===== src/rtl/rr_hold_arbiter.sv =====
// Registered round-robin arbiter with packet-level grant hold and forced release
// after MAX_HOLD transfers. A fixed one-hot mode bypasses the rotating pointer.
module rr_hold_arbiter #(
  parameter int NUM_REQ  = 4,
  parameter int MAX_HOLD = 16,
  parameter int IDX_W    = $clog2(NUM_REQ)
) (
  input  logic               clk,
  input  logic               rst_n,
  input  logic               arb_enable,
  input  logic [NUM_REQ-1:0] single_mask,
  input  logic [NUM_REQ-1:0] request,
  input  logic [NUM_REQ-1:0] req_last,
  input  logic               out_ready,
  output logic [NUM_REQ-1:0] grant,
  output logic               grant_valid,
  output logic [IDX_W-1:0]   grant_idx,
  output logic [NUM_REQ-1:0] base_ptr
);

  // state | meaning
  // IDLE  | no grant; arbitrate this cycle
  // HOLD  | grant locked to one requester until release
  typedef enum logic {S_IDLE = 1'b0, S_HOLD = 1'b1} state_t;

  localparam int CNT_W = (MAX_HOLD > 0) ? $clog2(MAX_HOLD + 1) : 1;
  localparam logic [CNT_W-1:0]     CNT_LIMIT = CNT_W'(MAX_HOLD);
  localparam logic [CNT_W-1:0]     CNT_ONE   = CNT_W'(1);
  localparam logic [NUM_REQ-1:0]   REQ_ONE   = NUM_REQ'(1);
  localparam logic [2*NUM_REQ-1:0] DBL_ONE   = (2*NUM_REQ)'(1);

  state_t               r_state;
  logic [NUM_REQ-1:0]   r_grant;
  logic                 r_grant_valid;
  logic [IDX_W-1:0]     r_grant_idx;
  logic [NUM_REQ-1:0]   r_base_ptr;
  logic [CNT_W-1:0]     r_hold_cnt;
  logic                 r_rr_mode;

  state_t               w_next_state;
  logic [NUM_REQ-1:0]   w_next_grant;
  logic [IDX_W-1:0]     w_next_idx;
  logic [NUM_REQ-1:0]   w_next_base;
  logic [CNT_W-1:0]     w_next_cnt;
  logic                 w_next_rr_mode;

  logic [2*NUM_REQ-1:0] w_rr_dbl;
  logic [2*NUM_REQ-1:0] w_rr_low;
  logic [NUM_REQ-1:0]   w_rr_gnt;
  logic [NUM_REQ-1:0]   w_fix_req;
  logic [NUM_REQ-1:0]   w_fix_gnt;
  logic                 w_owner_req;
  logic                 w_xfer;
  logic                 w_last;
  logic [CNT_W-1:0]     w_cnt_inc;
  logic                 w_max_hit;
  logic                 w_release;

  // Upper copy handles the wrap: bits below base_ptr are only reachable there.
  assign w_rr_dbl  = {request, request & ~(r_base_ptr - REQ_ONE)};
  assign w_rr_low  = w_rr_dbl & (~w_rr_dbl + DBL_ONE);
  assign w_rr_gnt  = w_rr_low[NUM_REQ-1:0] | w_rr_low[2*NUM_REQ-1:NUM_REQ];

  assign w_fix_req = single_mask & request;
  assign w_fix_gnt = w_fix_req & (~w_fix_req + REQ_ONE);

  assign w_owner_req = |(r_grant & request);
  assign w_xfer      = out_ready & w_owner_req;
  assign w_last      = |(r_grant & request & req_last);
  assign w_cnt_inc   = r_hold_cnt + CNT_ONE;
  assign w_max_hit   = (MAX_HOLD != 0) && w_xfer && (w_cnt_inc == CNT_LIMIT);
  assign w_release   = ~w_owner_req | (w_xfer & w_last) | w_max_hit;

  always_comb begin
    w_next_state   = r_state;
    w_next_grant   = r_grant;
    w_next_base    = r_base_ptr;
    w_next_cnt     = r_hold_cnt;
    w_next_rr_mode = r_rr_mode;
    case (r_state)
      S_IDLE: begin
        if (arb_enable) begin
          if (|request) begin
            w_next_grant   = w_rr_gnt;
            w_next_rr_mode = 1'b1;
            w_next_state   = S_HOLD;
          end
        end else if (|w_fix_req) begin
          w_next_grant   = w_fix_gnt;
          w_next_rr_mode = 1'b0;
          w_next_state   = S_HOLD;
        end
      end
      S_HOLD: begin
        if (w_release) begin
          w_next_grant = '0;
          w_next_cnt   = '0;
          w_next_state = S_IDLE;
          if (r_rr_mode) begin
            w_next_base = {r_grant[NUM_REQ-2:0], r_grant[NUM_REQ-1]};
          end
        end else if (w_xfer) begin
          w_next_cnt = w_cnt_inc;
        end
      end
      default: begin
        w_next_state = S_IDLE;
        w_next_grant = '0;
        w_next_cnt   = '0;
      end
    endcase
  end

  always_comb begin
    w_next_idx = '0;
    for (int i = NUM_REQ - 1; i >= 0; i--) begin
      if (w_next_grant[i]) begin
        w_next_idx = IDX_W'(i);
      end
    end
  end

  always_ff @(posedge clk or negedge rst_n) begin
    if (!rst_n) begin
      r_state       <= S_IDLE;
      r_grant       <= '0;
      r_grant_valid <= 1'b0;
      r_grant_idx   <= '0;
      r_base_ptr    <= REQ_ONE;
      r_hold_cnt    <= '0;
      r_rr_mode     <= 1'b0;
    end else begin
      r_state       <= w_next_state;
      r_grant       <= w_next_grant;
      r_grant_valid <= |w_next_grant;
      r_grant_idx   <= w_next_idx;
      r_base_ptr    <= w_next_base;
      r_hold_cnt    <= w_next_cnt;
      r_rr_mode     <= w_next_rr_mode;
    end
  end

  assign grant       = r_grant;
  assign grant_valid = r_grant_valid;
  assign grant_idx   = r_grant_idx;
  assign base_ptr    = r_base_ptr;

endmodule


===== config.mk =====
export PLATFORM = asap7
export DESIGN_NAME = rr_hold_arbiter
export DESIGN_NICKNAME = d
export VERILOG_FILES = /design/src/rtl/rr_hold_arbiter.sv
export SDC_FILE = /design/constraint.sdc
export NUM_CORES = 1
export LEC_CHECK = 0
export BUFFER_PORTS_ARGS = -buffer_cell BUFx2_ASAP7_75t_R
export CORE_MARGIN = 1.5
export CORE_UTILIZATION = 40
export CORNER = BC
export DETAILED_ROUTE_END_ITERATION = 8
export PLACE_DENSITY_LB_ADDON = 0.3
export SKIP_CTS_REPAIR_TIMING = 1
export SYNTH_ARGS = -nofsm -noshare
export SYNTH_HDL_FRONTEND = slang
export SYNTH_SLANG_ARGS = --single-unit

===== constraint.sdc =====
# times in ps, capacitances in fF
create_clock -name clk -period 510 [get_ports clk]
set_clock_uncertainty 20 [all_clocks]
set_input_delay 51 -clock clk [delete_from_list [all_inputs] [get_ports clk]]
set_output_delay 51 -clock clk [all_outputs]
set_load 1 [all_outputs]

* Yosys cells after proc, flatten, opt, wreduce, memory -nomap -nowiden
Index checks and enable logic that the tools add are counted.
** Operators by class
- Add/sub/neg operators :: 4
- Multipliers :: 0
- Div/mod/pow operators :: 0
- $lt $le $gt $ge :: 0
- Equality and inequality tests :: 2
- Shift-type cells :: 0
- Mux-type cells :: 19
- Bitwise operators :: 16
- Reductions and logical operators :: 11
** Operators with widths (count)
- 4-bit AND :: 5
- 4-bit OR reduction :: 5
- 4-bit 2-to-1 mux :: 4
- 5-bit 2-to-1 mux :: 2
- 8-bit by 1-bit adder with 8-bit output, second input constant :: 1
- 8-bit AND :: 1
- 2-bit 2-to-1 mux :: 4
- 4-bit NOT :: 2
- 8-bit NOT :: 1
- 4-bit case mux with 2 select lines :: 1
- 1-bit 2-to-1 mux :: 7
- 3-bit AND reduction :: 2
- 5-bit by 1-bit adder with 5-bit output, second input constant :: 1
- 5-bit == test, second input constant :: 1
- 4-bit by 1-bit adder with 4-bit output, second input constant :: 1
- 4-bit OR :: 1
- 2-bit nonzero test :: 2
- 4-bit by 1-bit subtractor with 4-bit output, second input constant :: 1
- 1-bit AND :: 2
- 2-bit by 1-bit != test with 1-bit output, second input constant :: 1
- 1-bit NOT :: 2
- 1-bit OR :: 2
- 1-bit case mux with 2 select lines :: 1
- 2-bit AND reduction :: 1
- 1-bit logical AND :: 1
** Word-level totals
- Register bits after elaboration :: 18
- Bits in latches :: 0
- RAM bits :: 0
- ROM bits :: 0
- Output and inout bits :: 11
- Logic and storage cells :: 59
- Memories kept :: 0

* Longest topological paths before layout
Gate-level depths: netlist (run 1).
- Depth after elaboration :: 14
- Gate-level depth with buffers :: 9
- Gate-level depth less buffers :: 8

* Worst setup path after synthesis (run 1)
No wires, ideal clock.
- Kind :: register to register
- Start point :: reg r_hold_cnt[0]
- End point :: reg r_base_ptr[0], in the netlist base_ptr[0]
- Library setup time :: 14.7 ps
- Data arrival time :: 195.9 ps
- Required time :: 475.3 ps
- Setup slack :: 279.5 ps
- Stages on the path, launching flop included :: 9
- Buffers on the path :: 1
- Clock period less this slack :: 230.5 ps
- Cells stage by stage :: DFFASRHQNx1 OR4x1 INVx1 AO22x2 NOR2x2 OR3x1 BUFx2 NAND2x1 OA21x2
** Between the ends
- Word-level cells in the longest chain between the ends :: 5
** Ends and longest elaborated chain
- start, declared :: RTL line 37 : logic [CNT_W-1:0] r_hold_cnt;
- start signal, assigned :: RTL line 138 : r_hold_cnt <= w_next_cnt;
- 5-bit by 1-bit adder with 5-bit output :: RTL line 70 : assign w_cnt_inc = r_hold_cnt + CNT_ONE;
- 5-bit == test :: RTL line 71 : assign w_max_hit = (MAX_HOLD != 0) && w_xfer && (w_cnt_inc == CNT_LIMIT);
- 1-bit logical AND :: RTL line 71
- 1-bit OR :: RTL line 72 : assign w_release = ~w_owner_req | (w_xfer & w_last) | w_max_hit;
- 3-bit AND reduction (no line)
- end signal, assigned :: RTL line 137 : r_base_ptr <= w_next_base;
- end, declared :: RTL line 36 : logic [NUM_REQ-1:0] r_base_ptr;
No other way between the ends.
A chain may end at the register's enable or synchronous reset.

* Final worst setup path (run 1)
- Start point :: reg r_hold_cnt[0]
- End point :: reg r_base_ptr[3], in the netlist base_ptr[3]
Same word-level chain as after synthesis.

==> summary.md, run 1 <==
| Metric | Value |
|---|---|
| CTS clock-pin slew for the worst setup and hold paths | `22 ps` |
| Worst setup margin | `265 ps` |
| Max Clk Rate | `4080 MHz` |
| Rows | `24` |
| Outcome | `completed` |
| Synthesized cell area | `18.9 um2` |
| CTS H-tree lvls | `1` |
| Drt first pass iters | `2` |
| M4 wire length | `45 um` |
| Largest net degree at the start of global routing | `19` |
| Ant. Diodes | `0` |
| Final min period | `245 ps` |
| Fin crit share | `0.481` |
| Max-cap violations | `0` |
| Flop pwr share | `0.327` |
| Post-place setup slack | `261 ps` |
| Clk sinks | `18` |
| Cell Pwr Density | `15400 nW/um2` |
| Longest Clk Path Bufs | `2` |
| R2R setup slack | `265 ps` |
| Final setup fails | `0` |
| Distinct cells, synth | `34` |
| Core ar. | `44.1 um2` |
| Count of input and output buffers | `26` |
| Gr ovfl total | `0` |
| Complex-gate fraction of the synthesized area | `0.300` |
| Cts bufs inserted | `3` |
| RR Startpoint | `r_hold_cnt[0]$_DFFE_PN0P_` |
| Setup TNS | `0 ps` |
| DRC violations left | `0` |
| CP peak stage delay | `59 ps` |
| Setup CP Type | `reg2reg` |
| Via count | `1438` |
| Max-slew violation count | `0` |
| Yosys top cell area share | `0.362` |
| Clk root buf | `BUFx2` |
| Adder-cell share of the synthesized area | `0` |
| Worst Path Arrival | `247 ps` |
| Vias in the first global route | `1347` |
| Detailed Route Iter0 Violations | `26` |
| CP cell instances | `OR4x1 -> INVx1 -> AO22x2 -> NOR2x2 -> OR3x1 -> NAND2x1 -> OA21x2` |
| CTS tree | `built` |
| Post-placement cell count | `223` |
| Synth Instances | `139` |
| Clock power frac | `0.069` |
| WL M3 | `193 um` |
| Fill count | `243` |
| Fin area | `22.2 um2` |
| CP startpoint kind | `flop` |
| Drt wl/cell | `1.70 um` |
| Fin. Hold Viols | `0` |
| Switching share of power | `0.438` |
| Leakage | `10.9 nW` |
| Nets | `196` |
| Die area | `97.3 um2` |
| Initial core utilization | `0.428` |
| Detailed Place HPWL | `307 um` |
| Post-DR vias/cell | `6.36` |
| Synth top area cells | `DFFASRHQNx1 (36%), OA21x2 (7.6%), NAND2x1 (6.0%), AOI22x1 (4.6%), INVx1 (3.2%)` |
| HP Class | `in2async` |
| Layout Utilization | `0.503` |
| XOR/XNOR Fraction of Synth Area | `0.0340` |
| Crit-path max FO | `8` |
| Share of cells above drive strength 1 | `0.416` |
| Detail Route Antenna Nets | `0` |
| RSZ-0062 raised after global routing | `no` |
| Worst-Margin Slew | `69.4 ps` |
| WHS | `1.71 ps` |
| Slew HR | `0.783` |
| Largest area contributor in the netlist | `DFFASRHQNx1` |
| Psw | `0.150 mW` |
| YS warnings | `1` |
| CP delay by family, top | `simple AND/OR/NAND/NOR gates` |
| Crit end category | `flop` |
| Register area share after synthesis | `0.362` |
| Die X | `9.87 um` |
| Global-route wire length before repair | `643 um` |
| M2 Wirelength | `135 um` |
| Worst-Skew Late Latency | `32 ps` |
| Placed Area | `22.0 um2` |
| Critical Path RT | `512 ps` |
| Crit path max-delay cell type | `DFFASRHQNx1` |
| Aggregate global-route resource usage | `0.0496` |
| Die Y | `9.87 um` |
| Combinational Power Share | `0.604` |
| RePlAce Congestion | `0.495` |
| Internal | `0.192 mW` |
| CP bufs+invs | `1` |
| Drt total wl | `384 um` |
| R2r worst-path depth | `7` |
| Power Total | `0.342 mW` |
| Maximum VDD drop | `2.65 mV` |
| Reg-to-reg endpoint | `base_ptr[3]$_DFFE_PN0P_` |
| Syn-to-layout area delta | `17.7%` |
| Avg Cell Area, Syn | `0.136 um2` |
| Number of synthesized register bits | `18` |
| Final std cells w/o fill | `226` |
| IO Pins | `27` |
| Largest family of logic cells by synthesized area | `compound AO/OA/AOI/OAI gates` |
| Post-synthesis simple-gate area fraction | `0.190` |
## logic make-up after synthesis
kind of cell / count (synthesis)
AO/OA/AOI/OAI: 48
XOR/XNOR: 4
buffers and inverters: 29
flip-flops: 18
other: 1
AND/OR/NAND/NOR: 39
## layer usage
| layer | global-route usage | vias up | part of all wire |
|---|---|---|---|
| M3 | 0.0985 | 92 | 0.50 |
| M5 | 0.00977 | 0 | 0.023 |
| M1 | - | 544 | - |
| M7 | 0 | - | 0 |
| M4 | 0.0267 | 16 | 0.12 |
| M2 | 0.106 | 786 | 0.35 |
| M6 | 0 | 0 | 0 |
## worst max path at each step
stage	start	to	slack, ps	cells past startpoint
finish	r_hold_cnt[0]$_DFFE_PN0P_	base_ptr[3]$_DFFE_PN0P_	265	7
global route	r_hold_cnt[0]$_DFFE_PN0P_	base_ptr[3]$_DFFE_PN0P_	260	7
CTS	r_hold_cnt[0]$_DFFE_PN0P_	base_ptr[3]$_DFFE_PN0P_	266	7
detailed placement	request[0]	grant_idx[0]$_DFF_PN0_	261	9
global placement	request[0]	grant_idx[0]$_DFF_PN0_	264	9
floorplan	r_hold_cnt[0]$_DFFE_PN0P_	base_ptr[0]$_DFFE_PN1P_	279	8
## power groups by stage
stage	Combinational (mW)	Clock [mW]	Sequential, mW
final	0.207	0.0236	0.112
after floorplan	0.182	0	0.106
after CTS	0.206	0.0240	0.112
after global routing	0.216	0.0254	0.114
after detailed placement	0.205	0	0.113
after global placement	0.203	0	0.113
## state kept, by name, indices dropped and copies added (netlist names)
name / count
grant_valid: 1
r_hold_cnt: 5
grant_idx: 2
grant: 4
base_ptr: 4
r_rr_mode: 1
r_state: 1
## area by class of cell
type | count | area (um2) | share of cell area
Timing Repair Buffer | 26 | 1.90 | 0.0854
Sequential cell | 18 | 6.82 | 0.307
Tie cell | 18 | 0.787 | 0.0355
Tap cell | 48 | 1.40 | 0.0631
Multi-Input combinational cell | 91 | 9.89 | 0.445
Inverter | 22 | 1.18 | 0.0532
Clock buffer | 3 | 0.219 | 0.00986
## synthesized netlist by cell type (all sizes together)
library cell / instances
AND2: 4
AND3: 3
AND4: 2
AO21: 6
AO22: 1
AO221: 4
AO32: 1
AO33: 3
AOI21: 3
AOI22: 6
BUF: 7
DFFASRHQN: 18
INV: 22
NAND2: 13
NOR2: 4
OA21: 14
OA211: 4
OAI21: 5
OAI22: 1
OR2: 5
OR3: 5
OR4: 3
TIEHI: 1
XNOR2: 2
XOR2: 2
## layout by cell type (no fill, tap or decap), drive strengths merged
master,count
BUF,29
INV,22
DFFASRHQN,18
TIEHI,18
OA21,14
NAND2,13
AOI22,6
AO21,6
OAI21,5
OR3,5
OR2,5
AO221,4
AND2,4
OA211,4
NOR2,4
AO33,3
AND3,3
AOI21,3
OR4,3
XNOR2,2
XOR2,2
AND4,2
AO22,1
OAI22,1
AO32,1
Note: power is estimated with default switching activity, not from simulation.
==> inputs of run 2 (changes only) <==
- clock period: 510 -> 210 ps (I/O delays scaled with it)
==> run 2 against run 1 <==
The flow now finishes with violations (setup timing). Flip-flop and latch count stayed put. Fmax is 8.2% higher. Non-clock buffer count is 45 higher. First-iteration DRC count is 12% lower. Final cell count is 20% higher. Combinational power grew to 3.4 times the previous value. Count of clock-buffer cells in the layout is 1 higher. Sequential power is 120% higher. Via count is 12% higher. Sequential share of layout area is 4.9 points lower. Total power grew to 3.0 times the previous value.
==> summary.md, run 2 (synthesis results as in run 1) <==
| Metric | Value |
|---|---|
| Global-route wire length before repair | `679 um (+5.6%)` |
| Top reg by flops | `r_hold_cnt` |
| Layout Utilization | `0.599 (+0.0952)` |
| Longest Clk Path Bufs | `2 (unchanged)` |
| Crit-path most repeated cell | `OA211x2` |
| M3 Track Usage GR | `0.108 (+0.00915)` |
| Worst-Margin Slew | `59.4 ps (-9.94 ps)` |
| Fin area | `26.4 um2 (+19%)` |
| Internal | `0.633 mW (+230%)` |
| CTS clock-pin slew for the worst setup and hold paths | `23 ps (about the same)` |
| R2R setup slack | `-16 ps (-281 ps)` |
| Die X | `9.87 um (unchanged)` |
| Max-slew violation count | `0 (unchanged)` |
| RR Startpoint | `base_ptr[0]$_DFFE_PN1P_` |
| Setup CP Type | `reg2reg` |
| Gr ovfl total | `0 (unchanged)` |
| Ant. Diodes | `0 (unchanged)` |
| Cell Pwr Density | `39200 nW/um2 (+150%)` |
| CTS tree | `built` |
| Vias in the first global route | `1483 (+10%)` |
| Clock power frac | `0.078 (+0.009)` |
| CP startpoint kind | `flop` |
| Gr busiest metal | `M2` |
| M2 Track Usage GR | `0.109 (+0.00340)` |
| Failing checks | `setup timing` |
| Drt total wl | `414 um (+7.8%)` |
| Drt first pass iters | `2 (unchanged)` |
| Post-DR vias/cell | `5.93 (-6.9%)` |
| Core ar. | `44.1 um2 (unchanged)` |
| Crit. Startpoint | `base_ptr[0]$_DFFE_PN1P_` |
| Slew HR | `0.814 (+0.0311)` |
| CP cell instances | `AND3x1 -> XNOR2x2 -> OA211x2 -> OAI21x1 -> OA211x2 -> AND2x2 -> OA21x2` |
| Aggregate global-route resource usage | `0.0525 (+0.00290)` |
| Syn-to-layout area delta | `40.0%` |
| DRC violations left | `0 (unchanged)` |
| CTS H-tree lvls | `1 (unchanged)` |
| Final std cells w/o fill | `272 (+20%)` |
| Die Y | `9.87 um (unchanged)` |
| Drt wl/cell | `1.52 um (-10%)` |
| Crit end category | `flop` |
| Largest net degree at the start of global routing | `19 (unchanged)` |
| RSZ-0062 raised after global routing | `yes` |
| Placed Area | `25.1 um2 (+14%)` |
| Outcome | `finished, violations left` |
| Combinational Power Share | `0.684 (+0.080)` |
| Max Clk Rate | `4420 MHz (+8.2%)` |
| Detail Route Antenna Nets | `0 (unchanged)` |
| Max-cap violations | `0 (unchanged)` |
| Final setup fails | `11 (+11)` |
| Rows | `24 (unchanged)` |
| Worst Path Arrival | `228 ps (-19 ps)` |
| Cts bufs inserted | `3 (unchanged)` |
| Final min period | `226 ps (-18.7 ps)` |
| IO Pins | `27 (unchanged)` |
| Worst-Skew Late Latency | `33 ps (about the same)` |
| HP Class | `in2async` |
| Fin crit share | `1.08 (+0.598)` |
| Switching share of power | `0.388 (-0.0497)` |
| Crit-path max FO | `6 (-2)` |
| Most frequent cells in the layout | `BUFx3 (37), BUFx2 (34), DFFASRHQNx1 (18), TIEHIx1 (18)` |
| Psw | `0.402 mW (+170%)` |
| Clk root buf | `BUFx2` |
| RePlAce Congestion | `0.508 (+2.7%)` |
| Flop pwr share | `0.238 (-0.089)` |
| Critical Path RT | `212 ps (-301 ps)` |
| Post-placement cell count | `258 (+16%)` |
| Initial core utilization | `0.428 (unchanged)` |
| Via count | `1612 (+12%)` |
| Commonest non-fill, non-tap cell in the layout | `BUFx3` |
| Worst setup margin | `-16.4 ps (-281 ps)` |
| Clk sinks | `18 (unchanged)` |
| Leakage | `14.8 nW (+36%)` |
| Crit path max-delay cell type | `DFFASRHQNx1` |
| Largest register FFs | `5 (unchanged)` |
| Detailed Route Iter0 Violations | `23 (-12%)` |
| Detailed Place HPWL | `344 um (+12%)` |
| Die area | `97.3 um2 (unchanged)` |
| Share of cells above drive strength 1 | `0.540 (+0.124)` |
| Fin. Hold Viols | `0 (unchanged)` |
| Setup TNS | `-59.6 ps (-59.6 ps)` |
| CP peak stage delay | `60 ps (about the same)` |
| M4 global-route usage | `0.0238 (-0.00288)` |
| Post-place setup slack | `-12.1 ps (-273 ps)` |
| Nets | `241 (+23%)` |
| Count of input and output buffers | `26 (unchanged)` |
| Maximum VDD drop | `7.76 mV (+190%)` |
run 2: changes by cell type in the layout (fill, tap and decap cells not counted):
cell / delta
BUFx2: +5
BUFx3: +37
BUFx4f: +1
BUFx6f: +2
BUFx8: +1
OR3x1: -1
OR3x2: +1
run 2: path summary, 6_finish.rpt:
kind | cells past startpoint | to
max | 7 | grant_idx[0]$_DFF_PN0_
min | 4 | grant[3]$_DFF_PN0_
max reg2reg | 7 | grant_idx[0]$_DFF_PN0_
min reg2reg | 1 | r_hold_cnt[4]$_DFFE_PN0P_
max in group asynchronous | 4 | base_ptr[0]$_DFFE_PN1P_
min in group clk | 4 | grant_idx[0]$_DFF_PN0_
run 2: metal layers:
metal  wire (um)  part of all wire  vias to the layer above
M7             0                 0                        -
M5            11             0.027                        0
M1             -                 -                      635
M3           209              0.50                       90
M6             0                 0                        0
M2           150              0.36                      871
M4            42              0.10                       16
run 2: final cells by class:
type / instances / area, um2
Clock buffer: 4 / 0.394
Timing Repair Buffer: 71 / 5.90
Inverter: 22 / 1.18
Tie cell: 18 / 0.787
Multi-Input combinational cell: 91 / 9.90
Sequential cell: 18 / 6.82
Fill cell: 233 / 17.7
Tap cell: 48 / 1.40
run 2: stage by stage:
step           total power [mW]  hold WS (ps)
2_1_floorplan             0.700         -24.8
3_3_place_gp              0.914          8.36
3_5_place_dp              0.920          9.42
4_1_cts                    1.00         -28.5
5_1_grt                    1.07          7.96
6_report                   1.03          6.37
run 2: worst max-delay path: cells and delay by family, from the launching register on:
kind	cells	cell delay, ps
simple gates	2	40
xor+xnor	1	27
compound gates	4	68
flops	1	60
run 2: power by group through the flow:
stage | sequential [mW] | clock [mW] | combinational, mW
after floorplan | 0.258 | 0 | 0.443
after global placement | 0.249 | 0 | 0.665
after detailed placement | 0.250 | 0 | 0.670
after CTS | 0.246 | 0.0828 | 0.672
after global routing | 0.249 | 0.0854 | 0.737
final | 0.246 | 0.0812 | 0.707
==> inputs of run 3 (changes only) <==
- CORE_UTILIZATION: 40 -> 35
==> run 3 against run 2 <==
The flow still finishes with violations (setup timing). First-iteration DRC count is 26% lower. Critical path depth unchanged. Final area decreased by 1.8%. Worst setup slack worse by 1.9 ps. Flip-flop and latch count did not move. Total power fell by 4.0%. Critical path type unchanged. Highest routed layer unchanged.
==> summary.md, run 3 (synthesis results as in run 1) <==
| Metric | Value |
|---|---|
| Fin crit share | `1.09 (+0.00898)` |
| Ant. Diodes | `0 (unchanged)` |
| Rows | `26 (+8.3%)` |
| Detailed Route Iter0 Violations | `17 (-26%)` |
| Die area | `107 um2 (+9.8%)` |
| RePlAce Congestion | `0.540 (+6.2%)` |
| Slew HR | `0.805 (-0.00939)` |
| CTS clock-pin slew for the worst setup and hold paths | `23 ps (about the same)` |
| Final setup fails | `9 (-2)` |
| CTS tree | `built` |
| DRC violations left | `0 (unchanged)` |
| RSZ-0062 raised after global routing | `yes` |
| Setup TNS | `-65.9 ps (-6.30 ps)` |
| Longest Clk Path Bufs | `2 (unchanged)` |
| Fill count | `282 (+21%)` |
| Crit path max-delay cell type | `DFFASRHQNx1` |
| Syn-to-layout area delta | `37.5%` |
| Crit-path max FO | `5 (-1)` |
| Clk sinks | `18 (unchanged)` |
| Global-route wire length before repair | `695 um (+2.4%)` |
| CP bufs+invs | `0 (unchanged)` |
| Drt total wl | `431 um (+4.1%)` |
| Detailed Place HPWL | `365 um (+6.0%)` |
| Final std cells w/o fill | `271 (-0.37%)` |
| Count of input and output buffers | `26 (unchanged)` |
| Final min period | `228 ps (+1.89 ps)` |
| Failing checks | `setup timing` |
| Worst setup margin | `-18.3 ps (-1.89 ps)` |
| Crit end category | `flop` |
| Cell Pwr Density | `38300 nW/um2 (-2.3%)` |
| Most frequent cells in the layout | `BUFx3 (35), BUFx2 (34), DFFASRHQNx1 (18), TIEHIx1 (18)` |
| Largest register FFs | `5 (unchanged)` |
| Reg area | `6.82 um2 (unchanged)` |
| Share of cells above drive strength 1 | `0.530 (-0.0105)` |
| Aggregate global-route resource usage | `0.0490 (-0.00352)` |
| Gr ovfl total | `0 (unchanged)` |
| Maximum VDD drop | `7.65 mV (-1.4%)` |
| CTS H-tree lvls | `1 (unchanged)` |
| Leakage | `14.3 nW (-3.5%)` |
| Via count | `1591 (-1.3%)` |
| Drt wl/cell | `1.59 um (+4.5%)` |
| Worst Path Arrival | `229 ps (about the same)` |
| Drt first pass iters | `3 (+1)` |
| Top reg by flops | `r_hold_cnt` |
| Cts bufs inserted | `3 (unchanged)` |
| Max Clk Rate | `4380 MHz (-0.83%)` |
| Core ar. | `51.2 um2 (+16%)` |
| Clk root buf | `BUFx2` |
| Largest net degree at the start of global routing | `19 (unchanged)` |
| Max-slew violation count | `0 (unchanged)` |
| Crit-path most repeated cell | `OA211x2` |
| Die Y | `10.3 um (+4.8%)` |
| WHS | `5.18 ps (-1.19 ps)` |
| IO Pins | `27 (unchanged)` |
| CP delay by family, top | `compound AO/OA/AOI/OAI gates` |
| Post-DR vias/cell | `5.87 (-0.94%)` |
| Area of the multi-input gates | `9.90 um2 (unchanged)` |
| Worst-Margin Slew | `62.4 ps (+3.01 ps)` |
| Initial core utilization | `0.368 (-0.0592)` |
| Vias in the first global route | `1464 (-1.3%)` |
| Nets | `236 (-2.1%)` |
| CP cell instances | `AND3x1 -> XNOR2x2 -> OA211x2 -> OAI21x1 -> OA211x2 -> AND2x2 -> OA21x2` |
| Post-placement cell count | `260 (+0.78%)` |
| Power Total | `0.993 mW (-4.0%)` |
| Fin. Hold Viols | `0 (unchanged)` |
| CP startpoint kind | `flop` |
| Max-cap violations | `0 (unchanged)` |
| Outcome | `finished, violations left` |
| HP Class | `in2async` |
| Post-place setup slack | `-13.7 ps (-1.61 ps)` |
| CP peak stage delay | `57 ps (-3 ps)` |
| Detail Route Antenna Nets | `0 (unchanged)` |
| Worst-Skew Late Latency | `33 ps (about the same)` |
| Commonest non-fill, non-tap cell in the layout | `BUFx3` |
| Critical Path RT | `211 ps (about the same)` |
| Setup CP Type | `reg2reg` |
| Die X | `10.3 um (+4.8%)` |
run 3: cell types whose count changed in the layout (fill, tap and decap cells not counted):
| cell | previous run | this run |
|---|---|---|
| BUFx4f | 1 | 0 |
| BUFx6f | 2 | 0 |
| BUFx3 | 37 | 35 |
run 3: area by class of cell:
type | count | share of cell area
Multi-Input combinational cell | 91 | 0.382
Sequential cell | 18 | 0.263
Timing Repair Buffer | 66 | 0.205
Tap cell | 52 | 0.0585
Inverter | 22 | 0.0456
Tie cell | 18 | 0.0304
Clock buffer | 4 | 0.0152
run 3: final timing paths:
path / start / end / slack [ps] / depth (start not counted)
setup / recovery: base_ptr[1]$_DFFE_PN0P_ / grant_idx[0]$_DFF_PN0_ / -18 / 7
setup reg to reg: base_ptr[1]$_DFFE_PN0P_ / grant_idx[0]$_DFF_PN0_ / -18 / 7
min in group clk: out_ready / r_state$_DFF_PN0_ / 13 / 5
hold reg to reg: r_state$_DFF_PN0_ / r_state$_DFF_PN0_ / 22 / 1
max in group asynchronous: rst_n / base_ptr[0]$_DFFE_PN1P_ / 128 / 4
hold / removal: rst_n / r_hold_cnt[4]$_DFFE_PN0P_ / 5 / 4
run 3: layer usage:
metal	global-route usage	up-vias	wire length, um
M1	-	625	-
M2	0.107	863	171
M3	0.0989	91	210
M4	0.0190	12	35
M5	0.0115	0	13
M6	0	0	0
M7	0	-	0
run 3: report_power, final:
| group | internal (mW) | switching, mW |
|---|---|---|
| registers | 0.194 | 0.0535 |
| clock network | 0.0407 | 0.0395 |
| logic | 0.366 | 0.299 |
| total | 0.601 | 0.392 |
run 3: tightest hold or removal path, stage by stage:
cell and delay, ps:
BUFx2 10, BUFx2 11, BUFx2 11, BUFx2 31
run 3: per-stage QoR:
step	util	instance area, um2
after global placement	0.488	25.0
after CTS	0.496	25.4
after detailed placement	0.488	25.0
after global routing	0.507	25.9
final	0.507	25.9
after floorplan	-	19.6
